[src/rtl/rv_opnd_bypass_pkg.sv]
// Shared types for the ALU1 operand stage: bypass select struct, slot state, source indices.
package rv_opnd_bypass_pkg;

    localparam int unsigned RV_BP_NSRC = 4;

    // Counter/one-hot index order; lowest index is the highest-priority source
    localparam int unsigned RV_BP_SRC_ALU2    = 0;
    localparam int unsigned RV_BP_SRC_MEMORY  = 1;
    localparam int unsigned RV_BP_SRC_WRITE   = 2;
    localparam int unsigned RV_BP_SRC_WR_BACK = 3;

    typedef struct packed {
        logic alu2;
        logic memory;
        logic write;
        logic wr_back;
    } ctrl_rs_bp_t;

    typedef enum logic [1:0] {
        SLOT_EMPTY = 2'd0,
        SLOT_LIVE  = 2'd1,
        SLOT_HELD  = 2'd2
    } slot_state_e;

    // Priority-resolve a bypass select to one-hot: alu2 > memory > write > wr_back
    function automatic logic [RV_BP_NSRC-1:0] bp_winner(input ctrl_rs_bp_t bp);
        logic [RV_BP_NSRC-1:0] w;
        w = '0;
        if (bp.alu2)         w[RV_BP_SRC_ALU2]    = 1'b1;
        else if (bp.memory)  w[RV_BP_SRC_MEMORY]  = 1'b1;
        else if (bp.write)   w[RV_BP_SRC_WRITE]   = 1'b1;
        else if (bp.wr_back) w[RV_BP_SRC_WR_BACK] = 1'b1;
        return w;
    endfunction

endpackage

[src/rtl/rv_opnd_slot.sv]
// One ALU1 operand slot: registered decode operand, bypass mux, and EMPTY/LIVE/HELD state.
module rv_opnd_slot
    import rv_opnd_bypass_pkg::*;
#(
    parameter int unsigned XLEN = 32
) (
    input  logic            clk,
    input  logic            reset_n,
    input  logic            dec_valid,
    input  logic [XLEN-1:0] dec_data,
    input  logic            stall,
    input  logic            flush,
    input  ctrl_rs_bp_t     bp,
    input  logic [XLEN-1:0] alu2_data,
    input  logic [XLEN-1:0] memory_data,
    input  logic [XLEN-1:0] write_data,
    input  logic [XLEN-1:0] wr_back_data,
    output slot_state_e     state,
    output logic [XLEN-1:0] rs_c
);

    slot_state_e           state_q, state_d;
    logic [XLEN-1:0]       opnd_q, opnd_d;
    logic [RV_BP_NSRC-1:0] win;

    always_ff @(posedge clk) begin
        if (!reset_n) begin
            state_q <= SLOT_EMPTY;
            opnd_q  <= '0;
        end else begin
            state_q <= state_d;
            opnd_q  <= opnd_d;
        end
    end

    // Operand resolve: a held value ignores the bypass selects entirely
    always_comb begin
        win  = bp_winner(bp);
        rs_c = opnd_q;
        if (state_q != SLOT_HELD) begin
            if (win[RV_BP_SRC_ALU2])         rs_c = alu2_data;
            else if (win[RV_BP_SRC_MEMORY])  rs_c = memory_data;
            else if (win[RV_BP_SRC_WRITE])   rs_c = write_data;
            else if (win[RV_BP_SRC_WR_BACK]) rs_c = wr_back_data;
        end
    end

    // Flush beats stall; stall captures the resolved value so producers can move on
    always_comb begin
        state_d = state_q;
        opnd_d  = opnd_q;
        if (flush) begin
            state_d = SLOT_EMPTY;
            opnd_d  = '0;
        end else if (stall) begin
            opnd_d = rs_c;
            if (state_q == SLOT_LIVE) state_d = SLOT_HELD;
        end else begin
            opnd_d  = dec_data;
            state_d = dec_valid ? SLOT_LIVE : SLOT_EMPTY;
        end
    end

    assign state = state_q;

endmodule

[src/rtl/rv_opnd_bypass.sv]
// ALU1 operand stage: registers decode operands and applies ALU2/MEMORY/WRITE/WR_BACK forwarding.
// Optional bypass-hit counters under RV_BYPASS_PERF_EN.
module rv_opnd_bypass
    import rv_opnd_bypass_pkg::*;
#(
    parameter int unsigned XLEN   = 32
`ifdef RV_BYPASS_PERF_EN
   ,parameter int unsigned PERF_W = 32
`endif
) (
    input  logic              i_clk,
    input  logic              i_reset_n,
    input  logic              i_dec_valid,
    input  logic [XLEN-1:0]   i_dec_rs1_data,
    input  logic [XLEN-1:0]   i_dec_rs2_data,
    input  logic              i_stall,
    input  logic              i_flush,
    input  ctrl_rs_bp_t       i_rs1_bp,
    input  ctrl_rs_bp_t       i_rs2_bp,
    input  logic [XLEN-1:0]   i_alu2_data,
    input  logic [XLEN-1:0]   i_memory_data,
    input  logic [XLEN-1:0]   i_write_data,
    input  logic [XLEN-1:0]   i_wr_back_data,
`ifdef RV_BYPASS_PERF_EN
    output logic [4*PERF_W-1:0] o_perf_bp_cnt,
`endif
    output logic              o_valid,
    output logic [XLEN-1:0]   o_rs1,
    output logic [XLEN-1:0]   o_rs2
);

    slot_state_e rs1_state, rs2_state;

    rv_opnd_slot #(.XLEN(XLEN)) u_rs1 (
        .clk          (i_clk),
        .reset_n      (i_reset_n),
        .dec_valid    (i_dec_valid),
        .dec_data     (i_dec_rs1_data),
        .stall        (i_stall),
        .flush        (i_flush),
        .bp           (i_rs1_bp),
        .alu2_data    (i_alu2_data),
        .memory_data  (i_memory_data),
        .write_data   (i_write_data),
        .wr_back_data (i_wr_back_data),
        .state        (rs1_state),
        .rs_c         (o_rs1)
    );

    rv_opnd_slot #(.XLEN(XLEN)) u_rs2 (
        .clk          (i_clk),
        .reset_n      (i_reset_n),
        .dec_valid    (i_dec_valid),
        .dec_data     (i_dec_rs2_data),
        .stall        (i_stall),
        .flush        (i_flush),
        .bp           (i_rs2_bp),
        .alu2_data    (i_alu2_data),
        .memory_data  (i_memory_data),
        .write_data   (i_write_data),
        .wr_back_data (i_wr_back_data),
        .state        (rs2_state),
        .rs_c         (o_rs2)
    );

    // Both slots move in lockstep; either one's state gives the instruction's validity
    assign o_valid = (rs1_state != SLOT_EMPTY) && (rs2_state != SLOT_EMPTY);

`ifdef RV_BYPASS_PERF_EN
    logic                  rs1_live, rs2_live;
    logic [RV_BP_NSRC-1:0] rs1_hit, rs2_hit;
    logic [PERF_W-1:0]     cnt_q [RV_BP_NSRC];

    // Only a live slot that actually advances this cycle consumes its source
    assign rs1_live = (rs1_state == SLOT_LIVE) && !i_stall && !i_flush;
    assign rs2_live = (rs2_state == SLOT_LIVE) && !i_stall && !i_flush;
    assign rs1_hit  = bp_winner(i_rs1_bp) & {RV_BP_NSRC{rs1_live}};
    assign rs2_hit  = bp_winner(i_rs2_bp) & {RV_BP_NSRC{rs2_live}};

    always_ff @(posedge i_clk) begin
        for (int i = 0; i < int'(RV_BP_NSRC); i++) begin
            if (!i_reset_n) cnt_q[i] <= '0;
            else            cnt_q[i] <= cnt_q[i] + PERF_W'(rs1_hit[i]) + PERF_W'(rs2_hit[i]);
        end
    end

    for (genvar g = 0; g < int'(RV_BP_NSRC); g++) begin : g_perf
        assign o_perf_bp_cnt[g*PERF_W +: PERF_W] = cnt_q[g];
    end
`endif

endmodule

[config.mk]
export PLATFORM = asap7
export DESIGN_NAME = rv_opnd_bypass
export DESIGN_NICKNAME = d
export VERILOG_FILES = /design/src/rtl/rv_opnd_bypass_pkg.sv /design/src/rtl/rv_opnd_slot.sv /design/src/rtl/rv_opnd_bypass.sv
export SDC_FILE = /design/constraint.sdc
export NUM_CORES = 1
export LEC_CHECK = 0
export BUFFER_PORTS_ARGS = -buffer_cell BUFx2_ASAP7_75t_R
export CAP_MARGIN = 20
export CORE_MARGIN = 1.5
export CORE_UTILIZATION = 30
export CORNER = WC
export DETAILED_ROUTE_END_ITERATION = 12
export GPL_TIMING_DRIVEN = 0
export PLACE_DENSITY = 0.64
export SETUP_SLACK_MARGIN = 40.0
export SLEW_MARGIN = 20
export SYNTH_ARGS = -nofsm -noshare
export SYNTH_HDL_FRONTEND = slang
export SYNTH_SLANG_ARGS = --single-unit
[constraint.sdc]
# times in ps, capacitances in fF
create_clock -name i_clk -period 470 [get_ports i_clk]
set_clock_uncertainty 15 [all_clocks]
set_input_delay 94 -clock i_clk [delete_from_list [all_inputs] [get_ports i_clk]]
set_output_delay 94 -clock i_clk [all_outputs]
set_load 2 [all_outputs]
; ---- Word level (Yosys, flattened, before mapping)
; Cells that the tools add are included.
[totals]
word_cells = 46
latchBits = 0
regBits = 68
memories = 0
output_inout_bits = 65
input_bits = 205
rom_bits = 0
mem_bits_rw = 0
[classes]
n_addsub = 0
n_div = 0
multipliers = 0
eq_ne = 6
n_shift = 0
reduce_logical = 4
mux = 31
bitwise = 1
magnitude_cmp = 0
[ops]
columns = operator, n
row1 = two-way mux 32 bit, 12
row2 = two-way mux 2 bit, 6
row3 = two-way mux 1 bit, 11
row4 = two-way mux 3 bit, 2
row5 = equality test 2 x 1 -> 1 bit (second input constant), 2
row6 = != test 2 x 1 -> 1 bit (second input constant), 2
row7 = != test 2 bit (second input constant), 2
row8 = nonzero test 2 bit, 2
row9 = OR reduction 2 bit, 1
row10 = logical AND 1 bit, 1
row11 = NOT 1 bit, 1

; ---- Longest topological paths before layout
; Gate-level depths: netlist of the first run.
[depth]
ltp_word = 10
ltp_mapped = 7
mapped_depth_nobuf = 4

; ---- Cells and area by module
; A second synthesis of the first run with hierarchy kept.
[hier_totals]
hier_cells = 866
area_unflattened_um2 = 105.180
[by_module_without_submodules]
columns = mod, seq_area_each_um2, cells_each, area_each_um2, instances
row1 = rv_opnd_slot (u_rs2), 9.914, 416, 52.736, 1
row2 = rv_opnd_slot (u_rs1), 9.914, 449, 52.298, 1
row3 = rv_opnd_bypass, 0.000, 1, 0.146, 1

; ---- Worst setup path before layout of the first run
; Ideal clock, no wire load.
[synth_path]
path_type = register to output
start = reg u_rs2.state_q[1] (netlist: u_rs2.state[1])
end = out o_rs2[10]
n_path_buf = 1
path_slack_ps = 32.5
t_arrival_ps = 328.5
required_ps = 361.0
stages_incl_launch_ff = 6
path_cell_list = DFFHQNx1 INVx2 BUFx2 AOI22x1 OA211x2 AO21x1
[synth_via]
elab_chain_len = 2
[synth_rtl]
columns = element, line_no
row1 = "start, declared", rv_opnd_slot.sv:22  ; slot_state_e state_q, state_d;
row2 = "start signal, assigned", rv_opnd_slot.sv:31  ; state_q <= state_d;
row3 = != test 2 bit, rv_opnd_slot.sv:40  ; if (state_q != SLOT_HELD) begin
row4 = two-way mux 32 bit, rv_opnd_slot.sv:40
row5 = "end, declared", rv_opnd_bypass.sv:29  ; output logic [XLEN-1:0] o_rs2
; No other way between the ends.

; ---- Worst setup path after layout of the first run
[layout_path]
start = reg u_rs2.state_q[1] (netlist: u_rs2.state[1])
end = out o_rs2[12]
; The elaborated chain is that of the path after synthesis.

==> results of run 1 <==
## sequential cells by signal (all words and copies together) (netlist names)
signal,cells
u_rs1.state,2
u_rs2.state,2
u_rs2.opnd_q,32
u_rs1.opnd_q,32
## critical path: cells and delay by family, from the launching register on
family,cells,cell delay (ps)
DFF,1,101
buffers and inverters,4,123
AOI/OAI and AO/OA,3,118
## cell usage after synthesis, drive strengths merged
library cell	count
AND2	71
AND3	2
AND4	32
AO21	95
AO221	65
AOI21	3
AOI211	1
AOI22	65
AOI221	33
BUF	102
DFFHQN	68
INV	107
NAND2	61
NOR2	34
OA21	94
OA211	34
OAI21	33
OR2	2
OR3	34
## worst max-delay path by stage
stage	from	endpoint	slack, ps	cells past startpoint
4_1_cts	u_rs2.state[1]	o_rs2[11]	-81	7
5_1_grt	u_rs2.state[1]	o_rs2[11]	-95	7
2_1_floorplan	u_rs2.state[1]	o_rs2[10]	32	5
6_report	u_rs2.state[1]	o_rs2[12]	-82	7
3_3_place_gp	i_rs2_bp[1]	o_rs2[11]	-59	7
3_5_place_dp	i_rs2_bp[1]	o_rs2[20]	-57	7
## through the flow
stage	total power [W]	cell area [sq um]
after floorplan	0.0002707	105.7
after global placement	0.0003321	129.1
after detailed placement	0.0003329	129.1
after CTS	0.0004407	138.1
after global routing	0.0004569	140.7
final	0.0004424	140.7
## area by class of cell
type | instances | area [sq um] | area share
sequential | 68 | 19.83 | 0.1409
clock inverter | 6 | 0.5686 | 0.004040
multi-input combinational | 659 | 74.94 | 0.5325
clock buffer | 10 | 1.123 | 0.007977
buffer | 102 | 10.07 | 0.07158
inverter | 107 | 4.739 | 0.03367
tap | 138 | 4.024 | 0.02859
timing repair buffer | 308 | 25.44 | 0.1808
## cells in the final DEF, fill, tap and decap left out, drive strengths merged, types with 61 or more instances in the layout
master  Yosys  layout
INV       107     113
NAND2      61      61
OA21       94      94
BUF       102     420
AOI22      65      65
DFFHQN     68      68
AND2       71      71
AO21       95      95
AO221      65      65
## cells by family after synthesis
group | count (synthesis) | synth area share
compound gates | 423 | 0.4912
flops | 68 | 0.1876
buf+inv | 209 | 0.1207
simple gates | 236 | 0.2005
## per-layer routing
metal	part of all wire	global-route usage
M5	0.063	0.04214
M4	0.12	0.04256
M7	0.0012	0.001180
M6	0	0
M2	0.35	0.2170
M3	0.46	0.1975
## power by group
| group | leakage (nW) | internal, W | switching (W) |
|---|---|---|---|
| clock network | 28.6 | 0.0000399 | 0.0000602 |
| logic | 1530 | 0.000101 | 0.0000935 |
| registers | 184 | 0.000142 | 0.00000451 |
## repair_timing
action	in CTS	in global routing
setup buffers	30	7
gates resized for setup	141	37
endpoints found under the hold margin	0	0
pin swaps	66	11
cloned	5	1
endpoints found under the setup margin	65	65
==> results.sh, run 1 <==
export IMPL_clockBufferDepth=2
export IMPL_clock_latency_ps=99
export IMPL_grt_pass1_wl_um=5974
export IMPL_die_area_sq_um=474.0
export IMPL_initial_utilization=0.3028
export IMPL_wl_m4_um=517
export IMPL_worstHoldPathCells=3
export IMPL_finalSetupTns_ps=-4312
export IMPL_antenna_left=0
export IMPL_p_per_area_mw_per_mm2=3143
export IMPL_dr_wl_m3_um=1923
export IMPL_cts_num_sinks=68
export IMPL_wl_per_cell_um=2.997
export IMPL_final_cell_count_no_fill=1398
export IMPL_drt_pass1_iterations=4
export IMPL_outcome="complete, but fails checks"
export IMPL_cts_reportedPaths_clkPinSlew_ps=43
export IMPL_period_minus_slack_ps=552.4
export IMPL_final_util=0.4032
export IMPL_hp_class="input port to flip-flop"
export IMPL_worst_slack_ps=-82.42
export IMPL_drt_m2_wl_um=1479
export IMPL_root_buffer="BUFx4"
export IMPL_synth_largest_area_cell="DFFHQNx1"
export IMPL_path_cells="INVx4, BUFx12f, BUFx12f, AOI22x1, OA211x2, AO21x1, BUFx3"
export IMPL_syn_area_per_cell_sq_um=0.1129
export IMPL_slew_violations=0
export IMPL_max_vdd_ir_drop_v=0.0008398
export IMPL_ys_ff_latch=68
export IMPL_holdBufCountCts=0
export IMPL_pre_cts_slack_ps=-56.56
export IMPL_die_height_um=21.77
export IMPL_reg2regPathDepth=8
export IMPL_slew_headroom=0.5905
export IMPL_diodes=0
export IMPL_h_tree_depth=3
export IMPL_worstHoldStart="i_dec_rs1_data[6]"
export IMPL_slowest_stage="DFFHQNx1"
export IMPL_vias=10950
export IMPL_syn_to_final_growth_pct=33.13
export IMPL_start_kind="flip-flop"
export IMPL_path_class="flip-flop to primary output"
export IMPL_min_to="u_rs1.opnd_q[6]"
export IMPL_netlist_area_leader_share=0.1876
export IMPL_place_inst=1339
export IMPL_die_w_um=21.77
export IMPL_drtIter0Drc=293
export IMPL_drc=0
export IMPL_grt_setup_unrepaired="true"
export IMPL_grt_max_degree=14
export IMPL_reg2reg_slack_ps=47
export IMPL_grt_pass1_vias=10060
export IMPL_drv_cap=0
export IMPL_gp_congestion=0.6389
export IMPL_core_area_sq_um=349.1
export IMPL_max_slew_worst_pin_slew_ps=131.0
export IMPL_finalCritPeriodShare=1.175
export IMPL_failed_checks="setup timing"
export IMPL_pin_count=270
export IMPL_synth_area_sq_um=105.7
export IMPL_endpoint_kind="primary output"
export IMPL_p_leak_nw=1743
export IMPL_r2r_start="u_rs1.state[1]"
export IMPL_track_usage=0.1023
export IMPL_max_freq_ghz=1.810
export IMPL_drt_wl_total_um=4190
export IMPL_synthesis_nets=1141
export IMPL_yosys_warnings=1
export IMPL_rows=69
export IMPL_worstPathRequired_ps=361
export IMPL_critPathMaxFanout=5
export IMPL_gr_total_overflow=0
export IMPL_fillers=1886
export IMPL_cp_common_cell="BUFx12f"
export IMPL_drive_gt1_frac=0.5000
export IMPL_yosysSeqAreaShare=0.1876
export IMPL_whs_ps=11.58
export IMPL_setup_violations=64
export IMPL_tritoncts_num_buffers=9
export IMPL_hpwlAfterDp_um=3452
export IMPL_synth_cell_types=24
export IMPL_max_stage_delay_ps=101
export IMPL_port_buffers=265
export IMPL_synthCells=936
export IMPL_finalHoldViolCount=0
export IMPL_nNetsFinal=1460
export IMPL_arrival_ps=443
export IMPL_routed_via_density=7.830
export IMPL_r2r_end="u_rs1.opnd_q[28]"
export IMPL_synth_area_leaders="DFFHQNx1 (19%), OA21x2 (9.1%), AO221x1 (9.0%), AOI22x1 (9.0%), AO21x1 (7.9%)"
export IMPL_tritoncts="built"
(Power assumes the default switching activity.)
==> run 2, diff against run 1 <==
--- a/config.mk
+++ b/config.mk
@@ -8,11 +8,11 @@
 export BUFFER_PORTS_ARGS = -buffer_cell BUFx2_ASAP7_75t_R
 export CAP_MARGIN = 20
 export CORE_MARGIN = 1.5
-export CORE_UTILIZATION = 30
+export CORE_UTILIZATION = 53
 export CORNER = WC
 export DETAILED_ROUTE_END_ITERATION = 12
 export GPL_TIMING_DRIVEN = 0
-export PLACE_DENSITY = 0.64
+export PLACE_DENSITY = 0.94
 export SETUP_SLACK_MARGIN = 40.0
 export SLEW_MARGIN = 20
 export SYNTH_ARGS = -nofsm -noshare
==> run 2 against run 1 <==
Against the previous run: the run still ends with setup timing unresolved; core utilization is 30 points higher; power is 2.9% higher; critical path depth is 1 lower; die area is 38% lower.
==> results.sh, run 2 (synthesized netlist as in run 1, its figures left out) <==
export IMPL_outcome="complete, but fails checks"
export IMPL_failed_checks="setup timing"
export IMPL_drc=0
export IMPL_finalCritPeriodShare=1.148
export IMPL_rows=51
export IMPL_routed_via_density=8.211
export IMPL_cts_reportedPaths_clkPinSlew_ps=36
export IMPL_arrival_ps=430
export IMPL_h_tree_depth=3
export IMPL_syn_to_final_growth_pct=28.57
export IMPL_wl_per_cell_um=2.753
export IMPL_combPwrFrac=0.410
export IMPL_core_area_sq_um=194.1
export IMPL_nNetsFinal=1436
export IMPL_worstPathRequired_ps=361
export IMPL_grt_max_degree=12
export IMPL_max_freq_ghz=1.854
export IMPL_clock_latency_ps=94
export IMPL_cts_num_sinks=68
export IMPL_final_util=0.7004
export IMPL_hp_class="input port to flip-flop"
export IMPL_pre_cts_slack_ps=-45.85
export IMPL_endpoint_kind="primary output"
export IMPL_antenna_left=0
export IMPL_tritoncts="built"
export IMPL_p_leak_nw=1625
export IMPL_slew_violations=0
export IMPL_power_report_internal_total_w=0.0003070
export IMPL_setup_violations=64
export IMPL_clockBufferDepth=2
export IMPL_reg_largest_list="u_rs1.opnd_q (32), u_rs2.opnd_q (32)"
export IMPL_drt_pass1_iterations=4
export IMPL_drt_wl_total_um=3683
export IMPL_max_vdd_ir_drop_v=0.001622
export IMPL_finalHoldViolCount=0
export IMPL_path_class="flip-flop to primary output"
export IMPL_grt_pass1_vias=10020
export IMPL_pin_count=270
export IMPL_vias=10990
export IMPL_swShare=0.3221
export IMPL_diodes=0
export IMPL_grt_setup_unrepaired="true"
export IMPL_max_slew_worst_pin_slew_ps=122.9
export IMPL_die_w_um=17.12
export IMPL_slew_headroom=0.6159
export IMPL_final_cell_mix="BUFx2 (313), INVx1 (105), AO21x1 (95)"
export IMPL_worst_slack_ps=-69.35
export IMPL_wl_m4_um=636
export IMPL_tritoncts_num_buffers=9
export IMPL_holdBufCountCts=0
export IMPL_critPathMaxFanout=10
export IMPL_start_kind="flip-flop"
export IMPL_die_height_um=17.12
export IMPL_track_usage=0.1435
export IMPL_drv_cap=0
export IMPL_final_common_cell="BUFx2"
export IMPL_dr_wl_m3_um=1710
export IMPL_hpwlAfterDp_um=2976
export IMPL_drt_m2_wl_um=1044
export IMPL_initial_utilization=0.5447
export IMPL_die_area_sq_um=293.2
export IMPL_p_sw_w=0.0001467
export IMPL_root_buffer="BUFx4"
export IMPL_gr_total_overflow=0
export IMPL_period_minus_slack_ps=539.3
export IMPL_p_seq_frac=0.323
export IMPL_clkPwrFrac=0.267
export IMPL_p_per_area_mw_per_mm2=3350
export IMPL_drtIter0Drc=372
export IMPL_gp_congestion=0.6270
export IMPL_fillers=954
export IMPL_port_buffers=265
export IMPL_grt_pass1_wl_um=5401
export IMPL_drive_gt1_frac=0.4903
-- run 2: changes by cell type in the layout (fill, tap and decap cells not counted), moves of 3 or more --
cell / delta
BUFx6f: -3
INVx5: -3
AND2x2: +15
BUFx2: +16
BUFx12f: -5
AND2x4: -15
BUFx3: -27
-- run 2: power groups by stage --
stage	registers (W)	clock network, W	logic [W]
6_report	0.000147	0.000121	0.000187
5_1_grt	0.000147	0.000125	0.000193
4_1_cts	0.000147	0.000121	0.000184
3_5_place_dp	0.000152	0	0.000177
3_3_place_gp	0.000152	0	0.000175
2_1_floorplan	0.000152	0	0.000119
-- run 2: layout make-up --
| class | instances | area (sq um) | area share |
|---|---|---|---|
| timing repair buffer | 284 | 22.25 | 0.1637 |
| multi-input combinational | 659 | 74.07 | 0.5449 |
| tap | 102 | 2.974 | 0.02188 |
| sequential | 68 | 19.83 | 0.1459 |
| inverter | 107 | 4.724 | 0.03475 |
| clock inverter | 1 | 0.07290 | 0.0005363 |
| clock buffer | 15 | 2.172 | 0.01598 |
| buffer | 102 | 9.842 | 0.07240 |
-- run 2: what timing repair did --
action	CTS	global route
setup buffers	11	3
pin swaps	9	1
resized for setup	107	9
endpoints found under the setup margin	65	65
gates cloned	3	2
-- run 2: stage by stage --
step | power (W) | cells | cell area [sq um] | hold slack [ps] | TNS [ps]
after floorplan | 0.0002707 | 936 | 105.7 | 80.66 | 0
after global placement | 0.0003271 | 1303 | 128.0 | 83.95 | -1796
after detailed placement | 0.0003291 | 1303 | 128.0 | 83.38 | -1813
after CTS | 0.0004519 | 1333 | 135.1 | 16.38 | -2752
after global routing | 0.0004649 | 1338 | 135.9 | 14.40 | -3949
final | 0.0004553 | 1338 | 135.9 | 17.34 | -3298
-- run 2: final timing paths --
path,start,end,cells past startpoint,slack (ps)
worst max-delay path,u_rs2.state[1],o_rs2[1],6,-69
worst min register to register,u_rs1.opnd_q[20],u_rs1.opnd_q[20],1,85
worst min-delay path,i_dec_rs1_data[26],u_rs1.opnd_q[26],3,17
worst max register to register,u_rs1.state[1],u_rs1.opnd_q[9],6,79
-- run 2: worst max-delay path: stages (launching register included) --
cell and delay [ps]:
DFFHQNx1 94, INVx3 33, BUFx6f 44, AOI22x1 21, OA211x2 64, AO21x1 40
BUFx2 36
-- run 2: metal layers --
| metal | GRT usage | up-vias | share of wire |
|---|---|---|---|
| M3 | 0.2839 | 1199 | 0.46 |
| M7 | 0 | - | 0 |
| M5 | 0.06683 | 8 | 0.079 |
| M2 | 0.2814 | 5521 | 0.28 |
| M6 | 0 | 2 | 0.00054 |
| M1 | - | 4011 | - |
| M4 | 0.07033 | 245 | 0.17 |
